**src/rtl/approx_mult_pkg.sv**
```systemverilog
// Shared types and helpers for the pipelined approximate multiplier.
// Mode encoding, stage payload and partial-product column geometry.
package approx_mult_pkg;

    localparam logic MODE_EXACT  = 1'b0;
    localparam logic MODE_APPROX = 1'b1;

    // Widest tag a stage payload can carry; TAG_W must not exceed it.
    localparam int TAG_MAX = 16;

    typedef struct packed {
        logic               valid;
        logic [TAG_MAX-1:0] tag;
        logic               mode;
    } stage_t;

    // Number of partial-product bits landing in column k of a w x w product.
    function automatic int col_height(input int w, input int k);
        int h;
        if (k < 0 || k > 2*w - 2) begin
            h = 0;
        end else if (k < w) begin
            h = k + 1;
        end else begin
            h = 2*w - 1 - k;
        end
        return h;
    endfunction

endpackage

```
**src/rtl/approx_42_cell.sv**
```systemverilog
// Approximate 4:2 compressor: lossy carry/sum pair for one group of
// four same-weight bits; never over-estimates the group's popcount.
module approx_42_cell (
    input  logic w,
    input  logic x,
    input  logic y,
    input  logic z,
    output logic sum,
    output logic carry
);

    assign carry = (w & x) | (y & z);
    assign sum   = (w ^ x) | (y ^ z);

endmodule

```
**src/rtl/approx_mult_pipe.sv**
```systemverilog
// Three-stage unsigned W x W multiplier with selectable approximate
// compression of the low product columns and valid/ready streaming.
module approx_mult_pipe
    import approx_mult_pkg::*;
#(
    parameter int W           = 16,
    parameter int APPROX_COLS = 16,
    parameter int TAG_W       = 4
) (
    input  logic             clk,
    input  logic             rst_n,
    input  logic             in_valid,
    output logic             in_ready,
    input  logic [W-1:0]     in_a,
    input  logic [W-1:0]     in_b,
    input  logic             in_mode,
    input  logic [TAG_W-1:0] in_tag,
    output logic             out_valid,
    input  logic             out_ready,
    output logic [2*W-1:0]   out_p,
    output logic [TAG_W-1:0] out_tag,
    output logic             out_mode
);

    localparam int PW = 2 * W;
    localparam int CW = $clog2(W + 1);

    stage_t s1, s2, s3;

    logic [PW-1:0][CW-1:0] col_nx, col_q;
    logic [PW-1:0] row0_nx, row1_nx;
    logic [PW-1:0] row0_q, row1_q;
    logic [PW-1:0] p_q;
    logic s1_en, s2_en, s3_en;
    logic unused_tag_hi;

    // A stage may load when empty or when its occupant leaves this cycle.
    assign s3_en    = !s3.valid | out_ready;
    assign s2_en    = !s2.valid | s3_en;
    assign s1_en    = !s1.valid | s2_en;
    assign in_ready = s1_en;

    for (genvar k = 0; k < PW; k++) begin : g_col
        localparam int H    = col_height(W, k);
        localparam int IMIN = (k >= W) ? k - W + 1 : 0;
        localparam int NG   = H / 4;

        if (H == 0) begin : g_empty
            assign col_nx[k] = '0;
        end else begin : g_live
            logic [H-1:0]         bits;
            logic [NG:0][CW-1:0]  acc;
            logic [CW-1:0]        left;

            // Bits ordered by ascending multiplier row i.
            for (genvar n = 0; n < H; n++) begin : g_pp
                assign bits[n] = in_a[k-IMIN-n] & in_b[IMIN+n];
            end

            always_comb begin
                left = '0;
                for (int n = 4 * NG; n < H; n++) begin
                    left = left + CW'(bits[n]);
                end
            end

            assign acc[0] = left;

            for (genvar g = 0; g < NG; g++) begin : g_grp
                logic [3:0] q;
                logic [2:0] ex;
                logic [2:0] gv;

                assign q  = bits[4*g +: 4];
                assign ex = {2'b00, q[0]} + {2'b00, q[1]}
                          + {2'b00, q[2]} + {2'b00, q[3]};

                if (k < APPROX_COLS) begin : g_apx
                    logic s, c;

                    approx_42_cell u_cell (
                        .w     (q[0]),
                        .x     (q[1]),
                        .y     (q[2]),
                        .z     (q[3]),
                        .sum   (s),
                        .carry (c)
                    );

                    assign gv = (in_mode == MODE_APPROX) ? {1'b0, c, s} : ex;
                end else begin : g_ex
                    assign gv = ex;
                end

                assign acc[g+1] = acc[g] + CW'(gv);
            end

            assign col_nx[k] = acc[NG];
        end
    end

    // Even and odd columns never share a weight, so each forms one row.
    always_comb begin
        row0_nx = '0;
        row1_nx = '0;
        for (int k = 0; k < PW; k++) begin
            if ((k % 2) != 0) begin
                row1_nx = row1_nx + (PW'(col_q[k]) << k);
            end else begin
                row0_nx = row0_nx + (PW'(col_q[k]) << k);
            end
        end
    end

    always_ff @(posedge clk or negedge rst_n) begin
        if (!rst_n) begin
            s1    <= '0;
            col_q <= '0;
        end else if (s1_en) begin
            s1.valid <= in_valid;
            if (in_valid) begin
                s1.tag  <= TAG_MAX'(in_tag);
                s1.mode <= in_mode;
                col_q   <= col_nx;
            end
        end
    end

    always_ff @(posedge clk or negedge rst_n) begin
        if (!rst_n) begin
            s2     <= '0;
            row0_q <= '0;
            row1_q <= '0;
        end else if (s2_en) begin
            s2.valid <= s1.valid;
            if (s1.valid) begin
                s2.tag  <= s1.tag;
                s2.mode <= s1.mode;
                row0_q  <= row0_nx;
                row1_q  <= row1_nx;
            end
        end
    end

    always_ff @(posedge clk or negedge rst_n) begin
        if (!rst_n) begin
            s3  <= '0;
            p_q <= '0;
        end else if (s3_en) begin
            s3.valid <= s2.valid;
            if (s2.valid) begin
                s3.tag  <= s2.tag;
                s3.mode <= s2.mode;
                p_q     <= row0_q + row1_q;
            end
        end
    end

    assign out_valid     = s3.valid;
    assign out_p         = p_q;
    assign out_tag       = s3.tag[TAG_W-1:0];
    assign out_mode      = s3.mode;
    assign unused_tag_hi = ^(s3.tag >> TAG_W);

endmodule

```
**config.mk**
```make
export PLATFORM = asap7
export DESIGN_NAME = approx_mult_pipe
export DESIGN_NICKNAME = d
export VERILOG_FILES = /design/src/rtl/approx_mult_pkg.sv /design/src/rtl/approx_42_cell.sv /design/src/rtl/approx_mult_pipe.sv
export SDC_FILE = /design/constraint.sdc
export NUM_CORES = 1
export LEC_CHECK = 0
export ABC_AREA = 1
export BUFFER_PORTS_ARGS = -buffer_cell BUFx2_ASAP7_75t_R
export CAP_MARGIN = 5
export CORE_ASPECT_RATIO = 1.2
export CORE_UTILIZATION = 64
export CORNER = TC
export CTS_CLUSTER_SIZE = 8
export DETAILED_ROUTE_END_ITERATION = 7
export HOLD_SLACK_MARGIN = 15.0
export PLACE_DENSITY = 0.84
export SLEW_MARGIN = 40
export SYNTH_ARGS = -nofsm -noshare
export SYNTH_HDL_FRONTEND = slang
export SYNTH_SLANG_ARGS = --single-unit
```
**constraint.sdc**
```tcl
# times in ps, capacitances in fF
create_clock -name clk -period 657 [get_ports clk]
set_clock_uncertainty 5 [all_clocks]
set_input_delay 131.4 -clock clk [delete_from_list [all_inputs] [get_ports clk]]
set_output_delay 131.4 -clock clk [all_outputs]
set_load 5 [all_outputs]
```
* After elaboration in Yosys (flattened, before gate mapping)
Cells that the tools add are included.
Word-level totals: register bits 252, word-level logic and storage cells 759
Cells by class: add/subtract/negate cells 255, bitwise gates (word level) 427, muxes and demuxes 28, reduce and logical (&&, ||, !) cells 6
Operator list (count):
- $and 1x1->1 | 312
- $add 2x1->3 | 60
- $add 3x1->3 | 52
- $add 1x1->2 | 68
- $add 32x31->32 | 3
- $mux 3 | 28
- $add 4x3->5 | 15
- $or 1x1->1 | 59
- $xor 1x1->1 | 56
- $add 3x3->4 | 11
- $add 5x3->5 | 7
- $add 30x31->32 | 1
- $add 31x30->32 | 1
- $add 32x32->32 | 1
- $add 29x30->31 | 1
- $add 28x29->30 | 1
- $add 27x28->29 | 1
- $add 26x27->28 | 1
- $add 25x26->27 | 1
- $add 24x25->26 | 1
- $add 23x24->25 | 1
- $add 1x3->4 | 6
- $add 2x3->4 | 6
- $add 22x23->24 | 1
- other kinds (18) | 22

* Logic depth before layout (Yosys ltp)
Gate-level depths: netlist (run 1).
depth after elaboration 15, gate-level depth with buffers 18, mapped depth without buffers 16

* Cells and area by module
A second synthesis (run 1) with hierarchy kept.
Second synthesis, totals: cells, all modules 2798, area total of the unflattened synthesis 343.286 µm²
Modules (own cells, without submodules):
- approx_mult_pipe | instances 1, area an instance 325.324 µm², seq. area each 81.502 µm², cells each 2686
- approx_42_cell | instances 28, area an instance 0.642 µm², seq. area each 0.000 µm², cells each 4

* Worst setup path after synthesis (run 1)
No wires, ideal clock.
path kind input port to flip-flop, from input in_a[8], to register col_q[92] (netlist name), data arrival time 614.3 ps, buffers on the path 2, setup slack 18.5 ps, setup time 19.2 ps, stages 18, cell sequence BUFx2 > BUFx2 > AND2x2 > FAx1 > INVx1 > FAx1 > INVx1 > FAx1 > INVx1 > FAx1 > INVx1 > FAx1 > INVx1 > FAx1 > INVx1 > FAx1 > NOR2x1 > AO21x1
On the way: cells in the longest elaborated chain, start to end 4
RTL lines:
- start, declared | line approx_mult_pipe.sv:14 | input logic [W-1:0] in_a,
- $and 1x1->1 | line approx_mult_pipe.sv:57 | assign bits[n] = in_a[k-IMIN-n] & in_b[IMIN+n];
- $add 3x1->3 | line approx_mult_pipe.sv:76 | + {2'b00, q[2]} + {2'b00, q[3]};
- $add 4x3->5 | line approx_mult_pipe.sv:95 | assign acc[g+1] = acc[g] + CW'(gv);
- $add 5x3->5 | line approx_mult_pipe.sv:95
- end signal, assigned | line approx_mult_pipe.sv:124 | col_q <= col_nx;
- end, declared | line approx_mult_pipe.sv:30 | logic [PW-1:0][CW-1:0] col_nx, col_q;
Every way passes these cells. A chain may end at the register's enable or synchronous reset.

* Worst setup path after layout (run 1)
from input in_b[3], to register col_q[87] (netlist name)
On the way: cells in the longest elaborated chain, start to end 7
RTL lines:
- start, declared | line approx_mult_pipe.sv:15 | input logic [W-1:0] in_b,
- $and 1x1->1 | line approx_mult_pipe.sv:57
- $add 1x1->2 | line approx_mult_pipe.sv:75 | assign ex = {2'b00, q[0]} + {2'b00, q[1]}
- $add 2x1->3 | line approx_mult_pipe.sv:76
- $add 3x1->3 | line approx_mult_pipe.sv:76
- $add 2x3->4 | line approx_mult_pipe.sv:95
- $add 4x3->5 | line approx_mult_pipe.sv:95
- $add 5x3->5 | line approx_mult_pipe.sv:95
Every way passes these cells.

==> results.toml, run 1 <==
[die]
die_w_um = 22.31
rows = 89
dieHeight_um = 26.37
io_pins = 80
core-area_um2 = 486.6
die_area_um2 = 588.4
initial_core_util = 0.6511

[timing]
min_period_ps = 548.3
slew_violations = 0
max_freq_mhz = 1824
finalCritPeriodShare = 0.8345
relSlewSlack = 0.4321
rsz0062_at_grt = "no"
max_slew.worst_pin.slew_ps = 181.7
setup_tns_ps = 0
holdWs_ps = 34.58
setup_violations = 0
setup_ws_ps = 108.7
hold_viol = 0

[layout]
area_delta_synth_final_pct = 8.697
utilization = 0.7078
nets = 2982
num_antenna_cells = 0
drive_gt1_frac = 0.2837

[global_route]
grt_pass1_vias = 20520
grt_pass1_wl_mm = 9.999
gr-total-overflow = 0
grt.total_usage = 0.1273
grt_max_degree = 98

[critical_path]
endpoint_kind = "register"
crit_family = "adder cells"
crit_fanout = 15
arrival_ps = 612
reg2reg_slack_ps = 219
cpMaxStageDelayCell = "FAx1"
cp_cell_sequence = "BUFx2, BUFx6f, AND2x2, FAx1, INVx1, FAx1, INVx1, FAx1, INVx1, FAx1, NOR2x1, FAx1, INVx1, FAx1, OAI21x1"
criticalPathCategory = "in2reg"
crit_path_start_kind = "input pin"
crit_top_cell = "FAx1"
cp.required_ps = 721
crit_buf_inv = 6
critical_path.max_stage_delay_ps = 56

[clock_network]
cts_tree = "done"
cts_hold_buf = 0
clk_latency_ps = 100
clk_path_buf_depth = 3
numCtsBuffers = 30
cts_setup_buffers = 0
path_clk_slew_ps = 12
cts-root-buf = "BUFx8"
cts_sinks = 215
cts.repair.resized = 0
htree_levels = 1

[synthesis]
postSynthCellCount = 2567
netlist_top_cells_count = "INVx1 (350), AND2x2 (267), AO21x1 (266)"
synth_flop_cell = "DFFASRHQNx1"
yosysWarnings = 1
synth_xor_area_frac = 0.1321
synth_top_area_frac = 0.2572
synth_simple_gate_area_share = 0.2545
async_flop_share = 1.000
synth_top_cell_by_area = "DFFASRHQNx1"
yosys-top-cells-area = "DFFASRHQNx1 (26%), XOR2x2 (8.4%), AND2x2 (7.4%)"
ys_ff_latch = 215
ys_types = 45
yosysMostFrequentCell = "INVx1"
synth_area_um2 = 316.9
synth_area_per_cell_um2 = 0.1234
synth_comb_area_leader = "simple AND/OR/NAND/NOR gates"
synth_compound_area_frac = 0.2042
synth_fa_ha_area_frac = 0.07344
yosysSeqAreaShare = 0.2572

[routing]
dr.first_iter.drc_count = 469
wl_per_cell_um = 2.068
dr_total_vias = 21630
drtAntennaViolNets = 0
drt_first_pass_iters = 4
wl_mm = 6.215
drc_errors = 0
via_per_inst = 7.198

[pwr]
power.leakage_uw = 0.2419
ir_drop_mv = 3.621
power.density_nw_per_um2 = 8335
p_total_uw = 2871

[outcome]
status = "finished, final reports clean"

[worst_hold_path]
hp-class = "in2async"

[placement]
gp_congestion = 0.6000
port_buffers = 79
post-place-ws_ps = 11.19
hpwlAfterDp_mm = 5.055

[run]
maxCapViolCount = 0
where the power goes:
part	switching [µW]	total, µW	leakage [µW]	internal [µW]
combinational	905	1730	0.191	824
sequential	145	678	0.0362	533
clock	165	463	0.0149	299
worst reg2reg max path: stages, from the launching register on:
cell and delay (ps):
DFFASRHQNx1 73, NOR2x1 27, AND2x2 29, NAND2x1 15, INVx1 16, FAx1 37
AOI21x1 18, OA21x2 35, AND3x1 29, NOR2x1 26, NOR3x1 25, OAI21x1 22
AOI21x1 14, OAI21x1 15, NAND2x1 13, AOI21x1 13
path summary, 6_finish.rpt:
kind / startpoint / to / cells after the start
min in group clk: out_ready / out_valid / 2
hold reg to reg: s2[2] / s2[2] / 1
hold / removal: rst_n / col_q[136] / 2
setup / recovery: in_b[3] / col_q[87] / 15
max in group asynchronous: rst_n / col_q[71] / 4
setup reg to reg: col_q[30] / row0_q[26] / 15
kinds of logic after synthesis:
family,after synthesis
AO/OA/AOI/OAI,617
XOR/XNOR,259
adder cells (fa/ha/maj),114
buffers and inverters,478
flip-flops,215
other,1
AND/OR/NAND/NOR,883
final cells by class:
| class | count | area (µm²) |
|---|---|---|
| fillers | 2524 | 142.2 |
| multi-input cells | 1873 | 210.4 |
| inverters | 357 | 15.76 |
| tie cells | 215 | 9.404 |
| flip-flops and latches | 215 | 81.50 |
| repair buffers | 135 | 12.47 |
| clock inverters | 1 | 0.3791 |
| well taps | 178 | 5.190 |
| clock buffers | 31 | 9.258 |
state kept, by name, indices dropped and copies added (netlist names):
name       count
col_q        103
out_mode       1
out_p         32
out_tag        4
out_valid      1
row0_q        31
row1_q        31
s1             6
s2             6
routing by layer:
metal  wire [µm]  vias to the layer above  part of all wire  GRT usage
M1             -                     8129                 -          -
M2          1994                    11900              0.32     0.2857
M3          3319                     1434              0.53     0.2821
M4           679                      166              0.11    0.01759
M5           221                        0             0.036    0.03098
M6             0                        0                 0          0
M7             0                        -                 0          0
layout by cell type (no fill, tap or decap), types with 13 or more instances in the layout:
cell type / n
AO21x1: 266
BUFx16f: 27
FAx1: 114
OR3x1: 45
XOR2x1: 13
XOR2x2: 166
XNOR2x2: 72
AND2x2: 267
AOI21x1: 93
NOR2x1: 260
BUFx3: 39
OAI21x1: 130
AO32x1: 23
BUFx2: 80
AND3x1: 58
OR2x2: 17
INVx1: 348
DFFASRHQNx1: 215
TIEHIx1: 215
OA21x2: 52
NAND2x2: 15
NAND2x1: 178
OAI22x1: 20
per-stage QoR:
stage / cell area (µm²) / cells
2_1_floorplan: 326.2 / 2781
3_3_place_gp: 333.1 / 2967
3_5_place_dp: 333.4 / 2969
4_1_cts: 343.0 / 3001
5_1_grt: 344.4 / 3005
6_report: 344.4 / 3005
No activity file was read; power rests on OpenSTA's default activity.
==> run 2: changes to the inputs <==
Settings changed: CORE_UTILIZATION 64 to 58, PLACE_DENSITY 0.84 to 0.8.
Clock period 657 ps to 445 ps, I/O delays scaled along.
==> run 2 against run 1 <==
  * The run now ends with negative setup slack unresolved
  * First-iteration DRC count is 0.43% lower
  * Sequential cell count did not move
  * Critical endpoint unchanged
  * Via count is 3.5% higher
  * Global-route usage down 0.40 points
  * Utilization decreased by 1.9 points
  * Wire length rose by 4.9%
  * Non-clock buffer count increased by 233
==> results.toml, run 2 (synthesis results as in run 1) <==
[global_route]
grt_pass1_vias = 21720
gr-total-overflow = 0
grt_pass1_wl_mm = 10.48
grt_max_degree = 61
grt.total_usage = 0.1232

[die]
io_pins = 80
die_w_um = 23.34
initial_core_util = 0.5868
dieHeight_um = 27.60
die_area_um2 = 644.1
rows = 94
core-area_um2 = 540.0

[routing]
route.m3.wl_mm = 3.659
wl_mm = 6.518
drtAntennaViolNets = 0
drt_first_pass_iters = 4
drc_errors = 0
via_per_inst = 6.893
wl_per_cell_um = 2.007
dr.first_iter.drc_count = 467
wl_m4_um = 613
dr_total_vias = 22390
wl_m2_mm = 2.034

[timing]
relSlewSlack = 0.5518
holdWs_ps = 24.76
setup_violations = 14
min_period_ps = 484.1
finalCritPeriodShare = 1.088
setup_ws_ps = -39.08
max_freq_mhz = 2066
slew_violations = 0
max_slew.worst_pin.slew_ps = 143.4
hold_viol = 0
rsz0062_at_grt = "yes"

[layout]
largest_reg_flops = 103
nets = 3215
drive_gt1_frac = 0.3441
layout_commonest_cell = "INVx1"
most-common-layout-cells = "INVx1 (346), AO21x1 (266), NOR2x1 (259), BUFx3 (239), AND2x2 (230)"
num_antenna_cells = 0
regMostFlops = "col_q"
area_delta_synth_final_pct = 17.33

[placement]
port_buffers = 79
gp_congestion = 0.6050
hpwlAfterDp_mm = 5.387

[clock_network]
cts_sinks = 215
cts_tree = "done"
clk_path_buf_depth = 3
cts-root-buf = "BUFx8"
clk_latency_ps = 97
htree_levels = 1
path_clk_slew_ps = 10
numCtsBuffers = 30

[outcome]
violations = "negative setup slack"
status = "complete, but fails checks"

[critical_path]
arrival_ps = 550
crit_path_start_kind = "input pin"
cp.required_ps = 510
criticalPathCategory = "in2reg"
crit_fanout = 3
endpoint_kind = "register"

[pwr]
power.leakage_uw = 0.2830
p_seq_frac = 0.231
power.switching_uw = 1808
power.share.combinational = 0.610
switching_share = 0.4172
ir_drop_mv = 6.366
p_total_uw = 4333
clkPwrFrac = 0.159
power.density_nw_per_um2 = 11650
internal_power_uw = 2525

[run]
maxCapViolCount = 0

[worst_hold_path]
hp-class = "in2async"
-- run 2: cell count changes in the layout (fill, tap and decap cells not counted), moves of 3 or more --
| cell | before | now |
|---|---|---|
| BUFx3 | 39 | 239 |
| AND2x2 | 267 | 230 |
| AND2x4 | 7 | 44 |
| BUFx6f | 12 | 37 |
| NAND2x1 | 178 | 164 |
| NAND2x2 | 15 | 29 |
| BUFx12f | 0 | 12 |
| BUFx2 | 80 | 70 |
| BUFx4f | 2 | 7 |
| BUFx10 | 0 | 3 |
-- run 2: worst paths after layout --
path / startpoint / endpoint / slack, ps / cells after the start
min reg2reg: col_q[26] / col_q[26] / 52 / 1
min: rst_n / row0_q[31] / 25 / 3
max in group asynchronous: rst_n / row0_q[20] / 288 / 4
max: in_a[15] / col_q[87] / -39 / 16
max reg2reg: col_q[70] / row0_q[30] / 21 / 14
min in group clk: in_tag[2] / s1[3] / 26 / 3
-- run 2: area by class of cell --
class	instances	area, µm²
clock buffers	32	9.579
fillers	2665	168.2
inverters	357	15.85
multi-input cells	1873	213.6
flip-flops and latches	215	81.50
well taps	188	5.482
tie cells	215	9.404
repair buffers	368	36.35
-- run 2: power groups by stage --
stage	clock network, µW	logic, µW	registers (µW)
finish	688	2640	1000
floorplan	0	2330	983
global placement	0	2580	1000
CTS	693	2640	1000
global route	715	2770	1020
detailed placement	0	2620	1010
-- run 2: metrics by stage --
stage	TNS (ps)	setup WS, ps	cell area, µm²	util	std cells
final	-198.3	-39.08	371.8	0.6885	3248
after global routing	-366.6	-53.59	371.8	0.6885	3248
after CTS	-155.0	-35.61	368.4	0.6823	3228
after detailed placement	-5090	-144.8	354.7	0.6569	3177
after global placement	-4499	-129.7	354.3	0.6561	3176
after floorplan	-1792	-115.2	337.9	-	2781
-- run 2: repair_timing --
item	4_1_cts	5_1_grt
hold buffers	8	0
endpoints found under the setup margin	21	22
gates resized for setup	65	34
pin swaps	48	59
endpoints found under the hold margin	49	0
setup buffers	11	20
-- run 2: critical path: stages --
cell and delay (ps):
BUFx12f 14, BUFx12f 17, BUFx6f 16, AND2x4 20, FAx1 39, INVx1 20, FAx1 45, INVx1 21
FAx1 46, INVx1 20, FAx1 57, NOR2x1 31, FAx1 27, INVx1 17, FAx1 50, OAI21x1 19
-- run 2: routing by layer --
layer | global-route usage | part of all wire
M3 | 0.2875 | 0.56
M5 | 0.02766 | 0.032
M4 | 0.01443 | 0.094
M7 | 0 | 0
M2 | 0.2637 | 0.31
M6 | 0 | 0
==> run 3: changes to the inputs <==
Settings changed: CAP_MARGIN 5 to unset, SETUP_SLACK_MARGIN set to 10.0, SYNTH_HIERARCHICAL set to 1, SYNTH_MINIMUM_KEEP_SIZE set to 0.
==> run 3 against run 2 <==
  * The flow still finishes with violations (negative setup slack)
  * Non-clock buffer count up 43
  * First-iteration DRC count down 18%
  * Die area up 7.7%
  * Sequential cell count unchanged
  * Critical path depth down 1
  * Critical endpoint is now col_q[72]
  * Sequential power about the same
  * Maximum frequency up 0.97%
  * Utilization up 0.45 points
==> results.toml, run 3 <==
[timing]
setup_violations = 19
relSlewSlack = 0.3545
min_period_ps = 479.4
setup_ws_ps = -34.44
max_slew.worst_pin.slew_ps = 206.5
finalCritPeriodShare = 1.077
slew_violations = 0
hold_viol = 0
max_freq_mhz = 2086
rsz0062_at_grt = "yes"

[layout]
design_area_um2 = 406.0
drive_gt1_frac = 0.3604
largest_reg_flops = 103
utilization = 0.6930
most-common-layout-cells = "INVx1 (398), NOR2x1 (282), BUFx3 (271), AND2x2 (218)"
layout_commonest_cell = "INVx1"
area_delta_synth_final_pct = 18.26
nets = 3491
num_antenna_cells = 0
regMostFlops = "col_q"

[critical_path]
crit_fanout = 7
criticalPathCategory = "in2reg"
rr_worst_depth = 13
arrival_ps = 546
endpoint_kind = "register"
reg2reg_to = "row1_q[28]"
reg2reg_slack_ps = 30
worstReg2RegStart = "col_q[79]"
crit_path_start_kind = "input pin"
cp.required_ps = 512

[die]
die_area_um2 = 693.6
dieHeight_um = 28.65
die_w_um = 24.21
rows = 98
core-area_um2 = 585.8
io_pins = 80
initial_core_util = 0.5860

[worst_hold_path]
whs_endpoint = "s1[2]"
hold-path-cell-count = 3
hold_path_startpoint = "in_tag[1]"
hp-class = "in2reg"

[routing]
wl_m2_mm = 2.148
dr.first_iter.drc_count = 384
dr_total_vias = 24260
drtAntennaViolNets = 0
route.m3.wl_mm = 4.088
wl_per_cell_um = 2.023
drc_errors = 0
wl_m4_um = 668
via_per_inst = 6.880
wl_mm = 7.132
drt_first_pass_iters = 4

[synthesis]
synth_flop_cell = "DFFASRHQNx1"
yosysMostFrequentCell = "INVx1"
synth_area_um2 = 343.3
postSynthCellCount = 2798
ys_types = 42
ys_ff_latch = 215
yosys-top-cells-area = "DFFASRHQNx1 (24%), NOR2x1 (7.2%), AND2x2 (7.2%)"
yosysSeqAreaShare = 0.2374
netlist_top_cells_count = "INVx1 (432), NOR2x1 (283), AND2x2 (282)"
yosysWarnings = 60
synth_top_area_frac = 0.2374
synth_area_per_cell_um2 = 0.1227
async_flop_share = 1.000
synth_top_cell_by_area = "DFFASRHQNx1"

[global_route]
grt_max_degree = 105
gr-total-overflow = 0
grt_pass1_vias = 23580
grt_pass1_wl_mm = 11.50
grt.total_usage = 0.1246

[clock_network]
clk_path_buf_depth = 3
cts-root-buf = "BUFx8"
htree_levels = 1
path_clk_slew_ps = 10
numCtsBuffers = 30
clk_latency_ps = 98
cts_sinks = 215
cts_tree = "done"

[placement]
port_buffers = 79
gp_congestion = 0.5682
place_area_um2 = 382.8
hpwlAfterDp_mm = 5.787

[pwr]
ir_drop_mv = 5.477
power.leakage_uw = 0.3128
power.density_nw_per_um2 = 11660

[run]
maxCapViolCount = 0

[outcome]
status = "complete, but fails checks"
violations = "negative setup slack"
==> run 3: cell count changes after synthesis, sizes merged, moves of 19 or more <==
| cell | previous run | this run |
|---|---|---|
| NOR2 | 269 | 298 |
| NAND2 | 193 | 234 |
| XNOR2 | 80 | 114 |
| OA21 | 52 | 72 |
| AO21 | 268 | 216 |
| AO22 | 4 | 54 |
| INV | 357 | 440 |
| AOI21 | 93 | 112 |
==> run 3: cell families after synthesis <==
kind of cell | after synthesis | share of synthesized area
and+or+nand+nor | 960 | 0.2629
AOI/OAI and AO/OA | 651 | 0.2075
buffers and inverters | 565 | 0.08414
xor gates and xnor gates | 282 | 0.1350
DFF | 215 | 0.2374
adders and majority gates | 124 | 0.07288
other | 1 | 0.0001274
==> run 3: routing by layer <==
metal  track usage  share of wire  vias up
M1               -              -     9242
M2          0.2622           0.30    13530
M3          0.2990           0.57     1338
M4         0.01435          0.094      152
M5         0.02261          0.032        0
M6               0              0        0
M7               0              0        -
==> run 3: area by class of cell <==
type / count / area (µm²)
Tie cell: 215 / 9.404
Inverter: 440 / 20.15
Clock buffer: 32 / 9.579
Multi-Input combinational cell: 2017 / 237.7
Fill cell: 2867 / 179.9
Sequential cell: 215 / 81.50
Timing Repair Buffer: 411 / 41.90
Tap cell: 196 / 5.715
==> run 3: through the flow <==
step	total power, µW	setup slack, ps	TNS (ps)	hold WS (ps)	cells
after floorplan	3646	-118.9	-2622	49.75	3012
after global placement	3944	-147.0	-5747	51.65	3426
after detailed placement	3995	-148.0	-6581	52.25	3426
after CTS	4721	-29.24	-152.3	22.71	3504
after global routing	4920	-45.67	-546.1	21.92	3526
final	4734	-34.44	-294.5	26.81	3526
==> run 3: critical path, stage by stage <==
cell and delay, ps:
BUFx12f 14, BUFx3 21, AND2x4 21, INVx3 8, FAx1 60, AND3x2 33
NAND2x1 15, AND3x1 28, AO21x1 20, FAx1 62, XNOR2x2 49, FAx1 31
FAx1 45, AND3x1 29, AO21x1 16
==> run 3: power breakdown <==
| group | total [µW] | switching (µW) | internal (µW) |
|---|---|---|---|
| Combinational | 3030 | 1630 | 1400 |
| Sequential | 1020 | 232 | 786 |
| Clock | 689 | 237 | 452 |
| Total | 4730 | 2100 | 2640 |
==> run 3: timing repair <==
item	CTS	global route
endpoints found under the hold margin	50	0
gates resized for setup	130	51
setup buffers	36	26
pin swaps	100	82
endpoints found under the setup margin	40	45
hold buffers	10	0
==> run 3: how the worst max path moves through the flow <==
| stage | from | end | slack (ps) | cells after the start |
|---|---|---|---|---|
| finish | in_b[4] | col_q[72] | -34 | 15 |
| global route | in_b[4] | col_q[91] | -46 | 13 |
| CTS | in_b[4] | col_q[91] | -29 | 13 |
| detailed placement | in_b[4] | col_q[91] | -148 | 13 |
| global placement | in_b[4] | col_q[91] | -147 | 13 |
| floorplan | in_b[2] | col_q[82] | -119 | 16 |
